**src/rtl/alu_pkg.sv**
```systemverilog
// Shared definitions for the sequential ALU: opcode map, flag bit positions,
// FSM state encoding and a small opcode-classification helper.
package alu_pkg;

    typedef enum logic [2:0] {
        OP_ADD = 3'd0,
        OP_XOR = 3'd1,
        OP_AND = 3'd2,
        OP_OR  = 3'd3,
        OP_NOR = 3'd4,
        OP_SL  = 3'd5,
        OP_SR  = 3'd6,
        OP_SUB = 3'd7
    } op_e;

    typedef enum logic [1:0] {
        ST_IDLE  = 2'd0,
        ST_SHIFT = 2'd1,
        ST_RESP  = 2'd2
    } state_e;

    localparam int FLAG_N = 3;
    localparam int FLAG_Z = 2;
    localparam int FLAG_C = 1;
    localparam int FLAG_V = 0;

    // Shift opcodes take the iterative path when their amount is non-zero.
    function automatic logic is_shift(input op_e op);
        return (op == OP_SL) || (op == OP_SR);
    endfunction

endpackage

```
**src/rtl/alu_core.sv**
```systemverilog
// Combinational single-cycle ALU ops with {N,Z,C,V} flag generation.
// SL/SR pass A through unchanged (the zero-amount shift result); non-zero
// shifts are iterated in alu_seq.
// Optional feature: define ALU_SAT_EN to saturate ADD/SUB on signed overflow.
module alu_core
    import alu_pkg::*;
#(
    parameter int WIDTH = 32
) (
    input  logic [2:0]       opcode_i,
    input  logic [WIDTH-1:0] a_i,
    input  logic [WIDTH-1:0] b_i,
    output logic [WIDTH-1:0] result_o,
    output logic [3:0]       flags_o
);

    localparam int MSB = WIDTH - 1;

    logic [WIDTH:0]   sum;
    logic [WIDTH:0]   diff;
    logic [WIDTH-1:0] res;
    logic             c;
    logic             v;

    // Operation select plus carry/overflow for the arithmetic ops.
    always_comb begin
        sum  = {1'b0, a_i} + {1'b0, b_i};
        diff = {1'b0, a_i} - {1'b0, b_i};
        res  = a_i;
        c    = 1'b0;
        v    = 1'b0;
        case (op_e'(opcode_i))
            OP_ADD: begin
                res = sum[MSB:0];
                c   = sum[WIDTH];
                v   = (a_i[MSB] == b_i[MSB]) && (res[MSB] != a_i[MSB]);
            end
            OP_SUB: begin
                res = diff[MSB:0];
                c   = ~diff[WIDTH];   // no borrow <=> A >= B unsigned
                v   = (a_i[MSB] != b_i[MSB]) && (res[MSB] != a_i[MSB]);
            end
            OP_XOR:  res = a_i ^ b_i;
            OP_AND:  res = a_i & b_i;
            OP_OR:   res = a_i | b_i;
            OP_NOR:  res = ~(a_i | b_i);
            default: res = a_i;
        endcase
`ifdef ALU_SAT_EN
        // Overflow direction follows A's sign for both ADD and SUB.
        if (v) begin
            res = a_i[MSB] ? {1'b1, {(WIDTH-1){1'b0}}} : {1'b0, {(WIDTH-1){1'b1}}};
        end
`endif
    end

    // Flags are taken from the final (possibly saturated) result.
    always_comb begin
        flags_o         = '0;
        flags_o[FLAG_N] = res[MSB];
        flags_o[FLAG_Z] = (res == '0);
        flags_o[FLAG_C] = c;
        flags_o[FLAG_V] = v;
    end

    assign result_o = res;

endmodule

```
**src/rtl/alu_seq.sv**
```systemverilog
// Sequential ALU: valid/ready handshake on both sides, registered result and
// flags, multi-bit shifts executed one bit per cycle. One operation in flight.
// Optional feature: define ALU_SAT_EN for saturating ADD/SUB (see alu_core).
module alu_seq
    import alu_pkg::*;
#(
    parameter int WIDTH   = 32,
    localparam int SHAMT_W = $clog2(WIDTH)
) (
    input  logic             clk,
    input  logic             rst_n,
    input  logic             in_valid,
    output logic             in_ready,
    input  logic [2:0]       in_opcode,
    input  logic [WIDTH-1:0] in_a,
    input  logic [WIDTH-1:0] in_b,
    output logic             out_valid,
    input  logic             out_ready,
    output logic [WIDTH-1:0] out_result,
    output logic [3:0]       out_flags,
    output logic             busy
);

    state_e             state_q, state_d;
    logic [WIDTH-1:0]   sh_q, sh_d;
    logic [SHAMT_W-1:0] cnt_q, cnt_d;
    logic               dir_r_q, dir_r_d;
    logic [WIDTH-1:0]   res_q, res_d;
    logic [3:0]         flags_q, flags_d;

    logic [WIDTH-1:0]   core_res;
    logic [3:0]         core_flags;
    logic               accept;
    logic               start_shift;
    logic [SHAMT_W-1:0] shamt;
    logic [WIDTH-1:0]   sh_next;
    logic               sh_out;

    alu_core #(.WIDTH(WIDTH)) u_core (
        .opcode_i (in_opcode),
        .a_i      (in_a),
        .b_i      (in_b),
        .result_o (core_res),
        .flags_o  (core_flags)
    );

    assign shamt       = in_b[SHAMT_W-1:0];
    assign accept      = in_valid & in_ready;
    assign start_shift = is_shift(op_e'(in_opcode)) && (shamt != '0);

    // State register.
    always_ff @(posedge clk) begin
        if (!rst_n) state_q <= ST_IDLE;
        else        state_q <= state_d;
    end

    // Next-state logic.
    always_comb begin
        state_d = state_q;
        case (state_q)
            ST_IDLE: begin
                if (accept) state_d = start_shift ? ST_SHIFT : ST_RESP;
            end
            ST_SHIFT: begin
                if (cnt_q == SHAMT_W'(1)) state_d = ST_RESP;
            end
            ST_RESP: begin
                if (accept)         state_d = start_shift ? ST_SHIFT : ST_RESP;
                else if (out_ready) state_d = ST_IDLE;
            end
            default: state_d = ST_IDLE;
        endcase
    end

    // FSM outputs; in_ready is forced low while reset is asserted.
    always_comb begin
        in_ready  = rst_n && ((state_q == ST_IDLE) || ((state_q == ST_RESP) && out_ready));
        out_valid = (state_q == ST_RESP);
        busy      = (state_q == ST_SHIFT);
    end

    // One-bit shift step and the bit it pushes out.
    always_comb begin
        if (dir_r_q) begin
            sh_next = sh_q >> 1;
            sh_out  = sh_q[0];
        end else begin
            sh_next = sh_q << 1;
            sh_out  = sh_q[WIDTH-1];
        end
    end

    // Datapath next-state: load on accept, iterate while shifting.
    always_comb begin
        sh_d    = sh_q;
        cnt_d   = cnt_q;
        dir_r_d = dir_r_q;
        res_d   = res_q;
        flags_d = flags_q;
        if (accept) begin
            if (start_shift) begin
                sh_d    = in_a;
                cnt_d   = shamt;
                dir_r_d = (op_e'(in_opcode) == OP_SR);
            end else begin
                res_d   = core_res;
                flags_d = core_flags;
            end
        end else if (state_q == ST_SHIFT) begin
            sh_d  = sh_next;
            cnt_d = cnt_q - SHAMT_W'(1);
            if (cnt_q == SHAMT_W'(1)) begin
                res_d           = sh_next;
                flags_d         = '0;
                flags_d[FLAG_N] = sh_next[WIDTH-1];
                flags_d[FLAG_Z] = (sh_next == '0);
                flags_d[FLAG_C] = sh_out;
            end
        end
    end

    // Datapath registers; reset drops any in-flight op and clears outputs.
    always_ff @(posedge clk) begin
        if (!rst_n) begin
            sh_q    <= '0;
            cnt_q   <= '0;
            dir_r_q <= 1'b0;
            res_q   <= '0;
            flags_q <= '0;
        end else begin
            sh_q    <= sh_d;
            cnt_q   <= cnt_d;
            dir_r_q <= dir_r_d;
            res_q   <= res_d;
            flags_q <= flags_d;
        end
    end

    assign out_result = res_q;
    assign out_flags  = flags_q;

endmodule
```
**config.mk**
```make
export PLATFORM = asap7
export DESIGN_NAME = alu_seq
export DESIGN_NICKNAME = d
export VERILOG_FILES = /design/src/rtl/alu_pkg.sv /design/src/rtl/alu_core.sv /design/src/rtl/alu_seq.sv
export SDC_FILE = /design/constraint.sdc
export NUM_CORES = 1
export LEC_CHECK = 0
export BUFFER_PORTS_ARGS = -buffer_cell BUFx2_ASAP7_75t_R
export CAP_MARGIN = 20
export CORE_UTILIZATION = 35
export CORNER = BC
export CTS_CLUSTER_DIAMETER = 20
export DETAILED_ROUTE_END_ITERATION = 12
export PLACE_DENSITY = 0.64
export SLEW_MARGIN = 20
export SYNTH_ARGS = -nofsm -noshare
export SYNTH_HDL_FRONTEND = slang
export SYNTH_SLANG_ARGS = --single-unit
```
**constraint.sdc**
```tcl
# times in ps, capacitances in fF
create_clock -name clk -period 383 [get_ports clk]
set_clock_uncertainty 5 [all_clocks]
set_input_delay 19.15 -clock clk [delete_from_list [all_inputs] [get_ports clk]]
set_output_delay 19.15 -clock clk [all_outputs]
set_load 3 [all_outputs]
```
**asap7_excerpts/config.mk**
```make
# Excerpt of asap7/config.mk
# A value set with ?= is a default, which the design's own settings replace.
export DONT_USE_CELLS          = *x1p*_ASAP7* *xp*_ASAP7*
export DONT_USE_CELLS          += SDF* ICG*
export IO_PLACER_H             ?= M4
export IO_PLACER_V             ?= M5
export MIN_ROUTING_LAYER       ?= M2
export MIN_CLK_ROUTING_LAYER   ?= M4
export MAX_ROUTING_LAYER       ?= M7
```
**asap7_excerpts/tech.lef**
```lef
# Excerpt of asap7/lef/asap7_tech_1x_201209.lef
LAYER M1
  TYPE ROUTING ;
  DIRECTION VERTICAL ;
  PITCH 0.036 ;
  WIDTH 0.018 ;
END M1
LAYER M2
  TYPE ROUTING ;
  DIRECTION HORIZONTAL ;
  WIDTH 0.018 ;
  PITCH 0.045 0.036 ;
END M2
LAYER M3
  TYPE ROUTING ;
  DIRECTION VERTICAL ;
  PITCH 0.036 ;
  WIDTH 0.018 ;
END M3
LAYER M4
  TYPE ROUTING ;
  DIRECTION HORIZONTAL ;
  PITCH 0.048 ;
  WIDTH 0.024 ;
END M4
LAYER M5
  TYPE ROUTING ;
  DIRECTION VERTICAL ;
  PITCH 0.048 ;
  WIDTH 0.024 ;
END M5
LAYER M6
  TYPE ROUTING ;
  DIRECTION HORIZONTAL ;
  PITCH 0.064 ;
  WIDTH 0.032 ;
END M6
LAYER M7
  TYPE ROUTING ;
  DIRECTION VERTICAL ;
  PITCH 0.064 ;
  WIDTH 0.032 ;
  TYPE ROUTING ;
  DIRECTION VERTICAL ;
END M7
# Excerpt of asap7/lef/asap7sc7p5t_28_R_1x_220121a.lef
SITE asap7sc7p5t
  CLASS CORE ;
  SIZE 0.054 BY 0.270 ;
END asap7sc7p5t
```
**asap7_excerpts/setRC.tcl**
```tcl
# Excerpt of asap7/setRC.tcl
# Resistance in kohm and capacitance in fF, per um of wire. Final timing uses extracted values instead.
set_layer_rc -layer M2 -resistance 4.62311E-02 -capacitance 1.84542E-01
set_layer_rc -layer M3 -resistance 3.63251E-02 -capacitance 1.53955E-01
set_layer_rc -layer M4 -resistance 2.03083E-02 -capacitance 1.89434E-01
set_layer_rc -layer M5 -resistance 1.93005E-02 -capacitance 1.71593E-01
set_layer_rc -layer M6 -resistance 1.18619E-02 -capacitance 1.76146E-01
set_layer_rc -layer M7 -resistance 1.25311E-02 -capacitance 1.47030E-01
set_wire_rc -signal -resistance 3.23151E-02 -capacitance 1.73323E-01
set_wire_rc -clock -resistance 5.13971E-02 -capacitance 1.44549E-01
```
**asap7_excerpts/cells.lib**
```liberty
/* Excerpt of the cell library that the flow read, with its values unchanged. Cells: for some kinds
   of gate, the type with the most instances after synthesis. It also covers part of the worst setup
   path after layout. Delay tables are given for some arcs of that path, cut to the rows and columns
   near its slews and loads. Of an arc's conditions, only those that set its delay on the path are
   kept. All files have the units and conditions of the first. Other cells, attributes and tables
   are omitted. */
/* asap7/lib/NLDM/asap7sc7p5t_AO_RVT_FF_nldm_211120.lib.gz */
library (asap7sc7p5t_AO_RVT_FF_nldm_211120) {
  delay_model : table_lookup;
  capacitive_load_unit (1,ff);
  leakage_power_unit : "1pW";
  time_unit : "1ps";
  voltage_unit : "1V";
  nom_temperature : 0;
  nom_voltage : 0.77;
  operating_conditions (PVT_0P77V_0C) {
    process : 1;
    temperature : 0;
    voltage : 0.77;
  }
  lu_table_template (delay_template_7x7_x1) {
    variable_1 : input_net_transition;
    variable_2 : total_output_net_capacitance;
  }
  cell (AO21x1_ASAP7_75t_R) {
    area : 0.08748;
    leakage_power () {
      value : 82.0151;
    }
    pin (Y) {
      direction : output;
      function : "(A1 * A2) + (B)";
      max_capacitance : 46.08;
    }
    pin (A1) {
      direction : input;
      capacitance : 0.620008;
    }
    pin (A2) {
      direction : input;
      capacitance : 0.634173;
    }
    pin (B) {
      direction : input;
      capacitance : 0.634463;
    }
  }
  cell (AO221x1_ASAP7_75t_R) {
    area : 0.1458;
    pin (Y) {
      direction : output;
      function : "(A1 * A2) + (B1 * B2) + (C)";
      max_capacitance : 46.08;
      timing () {
        related_pin : "A2";
        timing_sense : positive_unate;
        timing_type : combinational;
        when : "(A1 * B1 * !B2 * !C)";
        cell_fall (delay_template_7x7_x1) {
          index_1 ("5, 10");
          index_2 ("0.72, 1.44");
          values ( \
            "21.0933, 23.6517", \
            "22.137, 24.7101" \
          );
        }
      }
    }
    pin (A1) {
      direction : input;
      capacitance : 0.524398;
    }
    pin (A2) {
      direction : input;
      capacitance : 0.490212;
    }
    pin (B1) {
      direction : input;
      capacitance : 0.570435;
    }
    pin (B2) {
      direction : input;
      capacitance : 0.537586;
    }
    pin (C) {
      direction : input;
      capacitance : 0.534412;
    }
  }
}
/* asap7/lib/NLDM/asap7sc7p5t_INVBUF_RVT_FF_nldm_220122.lib.gz */
library (asap7sc7p5t_INVBUF_RVT_FF_nldm_211120) {
  lu_table_template (delay_template_7x7_x1) {
    variable_1 : input_net_transition;
    variable_2 : total_output_net_capacitance;
  }
  cell (BUFx2_ASAP7_75t_R) {
    area : 0.0729;
    leakage_power () {
      value : 86.9786;
    }
    pin (Y) {
      direction : output;
      function : "A";
      max_capacitance : 92.16;
      timing () {
        related_pin : "A";
        timing_sense : positive_unate;
        timing_type : combinational;
        cell_fall (delay_template_7x7_x1) {
          index_1 ("5, 10, 20");
          index_2 ("5.76, 11.52, 23.04");
          values ( \
            "19.421, 26.363, 39.8217", \
            "21.0313, 27.9712, 41.4448", \
            "24.1683, 31.066, 44.5322" \
          );
        }
      }
    }
    pin (A) {
      direction : input;
      capacitance : 0.577042;
    }
  }
  cell (INVx1_ASAP7_75t_R) {
    area : 0.04374;
    leakage_power () {
      value : 32.6162;
    }
    pin (Y) {
      direction : output;
      function : "!A";
      max_capacitance : 46.08;
      timing () {
        related_pin : "A";
        timing_sense : negative_unate;
        timing_type : combinational;
        cell_fall (delay_template_7x7_x1) {
          index_1 ("40, 80");
          index_2 ("0.72, 1.44, 2.88");
          values ( \
            "9.35102, 13.0167, 18.6943", \
            "11.6061, 16.525, 24.021" \
          );
        }
      }
    }
    pin (A) {
      direction : input;
      capacitance : 0.683716;
    }
  }
}
/* asap7/lib/NLDM/asap7sc7p5t_SIMPLE_RVT_FF_nldm_211120.lib.gz */
library (asap7sc7p5t_SIMPLE_RVT_FF_nldm_250407) {
  lu_table_template (delay_template_7x7) {
    variable_1 : input_net_transition;
    variable_2 : total_output_net_capacitance;
  }
  cell (AND2x2_ASAP7_75t_R) {
    area : 0.08748;
    cell_leakage_power : 91.3895;
    leakage_power () {
      value : 91.3895;
    }
    pin (Y) {
      direction : output;
      function : "(A * B)";
      max_capacitance : 92.16;
      timing () {
        related_pin : "B";
        timing_sense : positive_unate;
        timing_type : combinational;
        cell_fall (delay_template_7x7) {
          index_1 ("5, 10, 20");
          index_2 ("1.44, 2.88");
          values ( \
            "13.9294, 16.1726", \
            "15.5715, 17.8149", \
            "18.7696, 20.9977" \
          );
        }
      }
    }
    pin (A) {
      direction : input;
      capacitance : 0.565527;
    }
    pin (B) {
      direction : input;
      capacitance : 0.577011;
    }
  }
  cell (FAx1_ASAP7_75t_R) {
    area : 0.20412;
    pin (CON) {
      direction : output;
      function : "(!A * !B) + (!A * !CI) + (!B * !CI)";
      max_capacitance : 46.08;
      timing () {
        related_pin : "CI";
        timing_sense : negative_unate;
        timing_type : combinational;
        when : "(!A * B)";
        cell_rise (delay_template_7x7) {
          index_1 ("10, 20");
          index_2 ("2.88, 5.76");
          values ( \
            "26.4331, 41.4159", \
            "29.5052, 44.5427" \
          );
        }
      }
    }
    pin (SN) {
      direction : output;
      function : "(A * B * !CI) + (A * !B * CI) + (!A * B * CI) + (!A * !B * !CI)";
      max_capacitance : 46.08;
    }
    pin (A) {
      direction : input;
      capacitance : 2.04328;
    }
    pin (B) {
      direction : input;
      capacitance : 2.24198;
    }
    pin (CI) {
      direction : input;
      capacitance : 1.65129;
    }
  }
  cell (NOR2x1_ASAP7_75t_R) {
    area : 0.08748;
    cell_leakage_power : 45.8729;
    leakage_power () {
      value : 45.8729;
    }
    pin (Y) {
      direction : output;
      function : "(!A * !B)";
      max_capacitance : 46.08;
    }
    pin (A) {
      direction : input;
      capacitance : 1.08944;
    }
    pin (B) {
      direction : input;
      capacitance : 1.10419;
    }
  }
  cell (OR3x1_ASAP7_75t_R) {
    area : 0.08748;
    pin (Y) {
      direction : output;
      function : "(A) + (B) + (C)";
      max_capacitance : 46.08;
      timing () {
        related_pin : "C";
        timing_sense : positive_unate;
        timing_type : combinational;
        cell_fall (delay_template_7x7) {
          index_1 ("10, 20, 40");
          index_2 ("2.88, 5.76, 11.52");
          values ( \
            "27.4568, 34.8433, 48.5186", \
            "29.1497, 36.5426, 50.231", \
            "31.9081, 39.4055, 53.1461" \
          );
        }
      }
    }
    pin (A) {
      direction : input;
      capacitance : 0.653695;
    }
    pin (B) {
      direction : input;
      capacitance : 0.613187;
    }
    pin (C) {
      direction : input;
      capacitance : 0.646268;
    }
  }
}
```
; The excerpt's cells in the synthesized netlist
[synth_cells_by_type]
columns = cell, n, area_um2
row1 = AO21x1, 161, 14.084
row2 = AND2x2, 151, 13.209
row3 = INVx1, 112, 4.899
row4 = BUFx2, 108, 7.873
row5 = NOR2x1, 88, 7.698
row6 = AO221x1, 55, 8.019
row7 = OR3x1, 31, 2.712
row8 = FAx1, 2, 0.408
row9 = other types (37), 805, 112.995
row10 = total, 1513, 171.898

; Worst setup path after layout, arc by arc
; Loads are pin plus wire capacitance. Wire resistance can move a delay away from a plain table lookup.
[layout_launch]
path_type = input-to-reg
port_arrival_ps = 19.2
[layout_path_arcs]
columns = cell, pins, edges, input_wire_delay_ps, input_transition_ps, fanout, load_cap_fF, cell_delay_ps
row1 = BUFx2, A -> Y, fall -> fall, 0.0, 0.1, 8, 6.16, 17.9
row2 = AND2x2, B -> Y, fall -> fall, 0.7, 19.4, 2, 2.49, 20.1
row3 = FAx1, CI -> CON, fall -> rise, 0.3, 10.1, 5, 4.88, 36.7
row4 = INVx1, A -> Y, rise -> fall, 0.5, 70.8, 2, 2.10, 18.8
row5 = AO221x1, B2 -> Y, fall -> fall, 0.3, 25.5, 1, 0.69, 24.9
row6 = AND4x1, B -> Y, fall -> fall, 0.0, 9.0, 2, 2.65, 16.9
row7 = OR3x1, C -> Y, fall -> fall, 0.5, 16.3, 4, 3.87, 30.8
row8 = AO21x1, A2 -> Y, fall -> fall, 0.6, 25.0, 3, 3.00, 24.5
row9 = AO221x1, B1 -> Y, fall -> fall, 0.4, 19.0, 6, 6.00, 36.8
row10 = AO21x1, A1 -> Y, fall -> fall, 1.1, 35.9, 1, 0.64, 21.7
row11 = AO221x1, A2 -> Y, fall -> fall, 0.0, 7.4, 1, 1.29, 23.6
row12 = AOI22x1, B1 -> Y, fall -> rise, 0.1, 12.7, 2, 2.08, 14.6
row13 = AND5x1, D -> Y, rise -> rise, 0.4, 20.7, 1, 1.07, 32.1
row14 = AO21x2, A2 -> Y, rise -> rise, 0.2, 14.1, 1, 0.70, 16.4
[layout_path_end]
arrival_time_ps = 360.2
required_time_ps = 411.7
setup_slack_ps = 51.4

==> reports/qor.yml <==
run:
  drv_cap: 0
clock_network:
  cts_resized: 0
  clock_path_buffers: 2
  cts_post_setup_buffers_inserted: 0
  ctsHoldBuffers: 0
  tritoncts: "done"
  root_buffer: "BUFx8"
  clkTransAtPathRegs_ps: 13
  h_tree_depth_reported_by_cts: 3
  total_cts_buffers: 9
  count_of_clock_tree_sinks: 75
  clk-insertion-delay-late_ps: 42
power:
  p_sw_mw: 0.5244
  leakage_nw: 114.5
  share_clk_of_total_power_pct: 25.5
  internal_power_consumption_mw: 0.8807
  comb_power_share_pct: 50.0
  power_density_nw_per_um2: 7781
  irDropWorstVdd_mv: 3.267
  sequentialPowerShare_pct: 24.5
  design_power_total_mw: 1.405
  switching_fraction_pct: 37.32
timing:
  maxSlewViolCount: 0
  setup_repair_after_global_routing_missed_its_margin: "no"
  period_needed_ps: 331.6
  hold_violations: 0
  setup_total_negative_slack_ps: 0
  report.final.setup_viol: 0
  finalCritPeriodShare_pct: 86.58
  achievable-frequency_ghz: 3.016
  worstMarginPinSlew_ps: 191.9
  relSlewSlack_pct: 40.02
synthesis:
  netlist_area_sq_um: 171.9
  netlist-cell-type-count: 45
  synth.ff_latch_count: 75
  synthesis.instances: 1513
  synth_area_leaders: "DFFHQNx1, AO21x1, AND2x2"
  syn_nets: 1586
  yosysWarnings: 1
  synth_top_flop_cell: "DFFHQNx1"
  synth_sequential_area_ratio_pct: 12.72
  post_synthesis_cell_type_with_the_largest_combined_area: "DFFHQNx1"
  yosysTopAreaCellShare_pct: 12.72
  synth_async_sr_flop_share_pct: 0
  avgSynthCellArea_sq_um: 0.1136
worst_setup_path:
  crit_path_max_fanout: 8
  timing.critical_path.cells: "BUFx2, AND2x2, FAx1, INVx1, AO221x1, AND4x1, OR3x1, AO21x1, AO221x1, AO21x1, AO221x1, AOI22x1, AND5x1, AO21x2"
  reg2reg_to: "out_flags[2]"
  worst-endpoint-required_ps: 412
  r2r_setup_slack_ps: 82
  r2r_start: "cnt_q[0]"
  endpoint_kind: "register"
  worst_path_most_repeated_cell: "AO221x1"
  cp.arrival_ps: 360
  critPathMaxStageDelay_ps: 37
  worst_r2r_path_depth: 10
  setup.worst_path.start_class: "input port"
  slowest_stage_cell_cp: "AO221x1"
  critPathKind: "in -> reg"
route:
  postRouteWirelength_mm: 5.332
  drt_pass1_iterations: 4
  wl_per_cell_microns: 3.135
  dr.first_iter.drc_count: 506
  drc: 0
  routed_via_density: 9.049
  antenna_left: 0
  vias: 15393
floorplanning:
  dieWidth_microns: 24.16
  dieHeight_microns: 24.16
  floorplan.die_area_sq_um: 583.8
  core_sq_um: 483.0
  num_rows: 81
  initial_core_util_pct: 35.59
  io_pins: 110
hold_path:
  min_path_type: "in -> reg"
  worstHoldStart: "out_ready"
  worst_hold_path.num_cells: 4
  holdPathEnd: "state_q[1]"
finish:
  syn2layout_area_growth_pct: 5.055
  layout.cells.most_common_list: "AO21x1, AND2x2, INVx1, BUFx2, NOR2x1"
  layout-drive-gt1-share_pct: 42.50
  final_util_pct: 37.39
  n_antenna_cell: 0
  final_nets: 1607
  layout.cells.most_common: "AO21x1"
placement:
  gp_routability_congestion: 0.6197
  post_dp_hpwl_mm: 4.191
  place.port_buffers: 109
global_route:
  grt_pass1_vias: 13357
  first_pass_grt_wire_length_mm: 7.846
  grt_overflow: 0
  track_usage_pct: 10.58
  grt_max_degree: 57
status:
  run_status: "completed"
-- cells by family (layout without fill, tap and decap cells) --
logic type | Yosys count | after routing | synth area share [%]
xor gates and xnor gates | 55 | 55 | 5.131
AOI/OAI and AO/OA | 598 | 598 | 43.41
buffers and inverters | 247 | 273 | 9.262
adders and majority gates | 43 | 43 | 3.367
and+or+nand+nor | 495 | 495 | 26.11
DFF | 75 | 75 | 12.72
-- state kept, by name, summed over array words and instances (netlist names) --
register    flops
sh_q           32
state_q         2
out_flags       3
out_result     32
cnt_q           5
dir_r_q         1
-- through the flow --
stage                     hold slack [ps]  cells  area, sq um  setup WS [ps]
after floorplan                     33.40   1513        171.9          24.15
after global placement              36.45   1685        177.0          10.87
after detailed placement            36.46   1685        177.0          8.923
after CTS                           2.556   1701        180.6          58.39
after global routing                3.017   1701        180.6          47.74
final                               3.538   1701        180.6          51.42
-- synth_stat cells (all sizes together) (21+ instances only) --
cell,instances
OA21,63
AND3,45
AO221,55
AO21,163
NOR2,88
OA211,76
AND2,151
AOI211,44
INV,112
OR2,41
XNOR2,22
XOR2,33
AND4,27
MAJ,41
BUF,135
OAI21,42
DFFHQN,75
AOI21,29
NAND2,84
OR3,31
AO32,21
-- power groups by stage --
stage / Combinational, mW / Clock [mW] / Sequential, mW
2_1_floorplan: 0.599 / 0 / 0.349
3_3_place_gp: 0.691 / 0 / 0.353
6_report: 0.703 / 0.358 / 0.344
4_1_cts: 0.695 / 0.357 / 0.344
5_1_grt: 0.725 / 0.367 / 0.345
3_5_place_dp: 0.694 / 0 / 0.353
-- layout make-up --
| type | count | area, sq um |
|---|---|---|
| well taps | 162 | 4.724 |
| fillers | 2393 | 302.4 |
| clock inverters | 1 | 0.3208 |
| inverters | 112 | 4.913 |
| clock buffers | 15 | 3.266 |
| flip-flops and latches | 75 | 21.87 |
| repair buffers | 145 | 11.39 |
| multi-input cells | 1191 | 134.1 |
-- critical path: cells and delay by family --
kind                       cells  cell delay, ps
AOI/OAI and AO/OA              7             163
adders and majority gates      1              37
buffers and inverters          2              37
and+or+nand+nor                4             100
-- per-layer routing --
layer / wire length [microns] / GRT usage, %
M2: 2015 / 25.99
M3: 2475 / 20.55
M4: 646 / 2.375
M5: 194 / 2.528
M6: 0 / 0
M7: 0 / 0
-- how the worst max path moves through the flow --
stage,startpoint,end,slack [ps]
2_1_floorplan,in_a[0],out_flags[2],24
5_1_grt,in_b[0],out_flags[2],48
4_1_cts,in_b[0],out_flags[2],58
3_3_place_gp,in_b[0],out_flags[2],11
3_5_place_dp,in_b[0],out_flags[2],9
6_report,in_b[0],out_flags[2],51
Note: power is estimated with default switching activity, not from simulation.
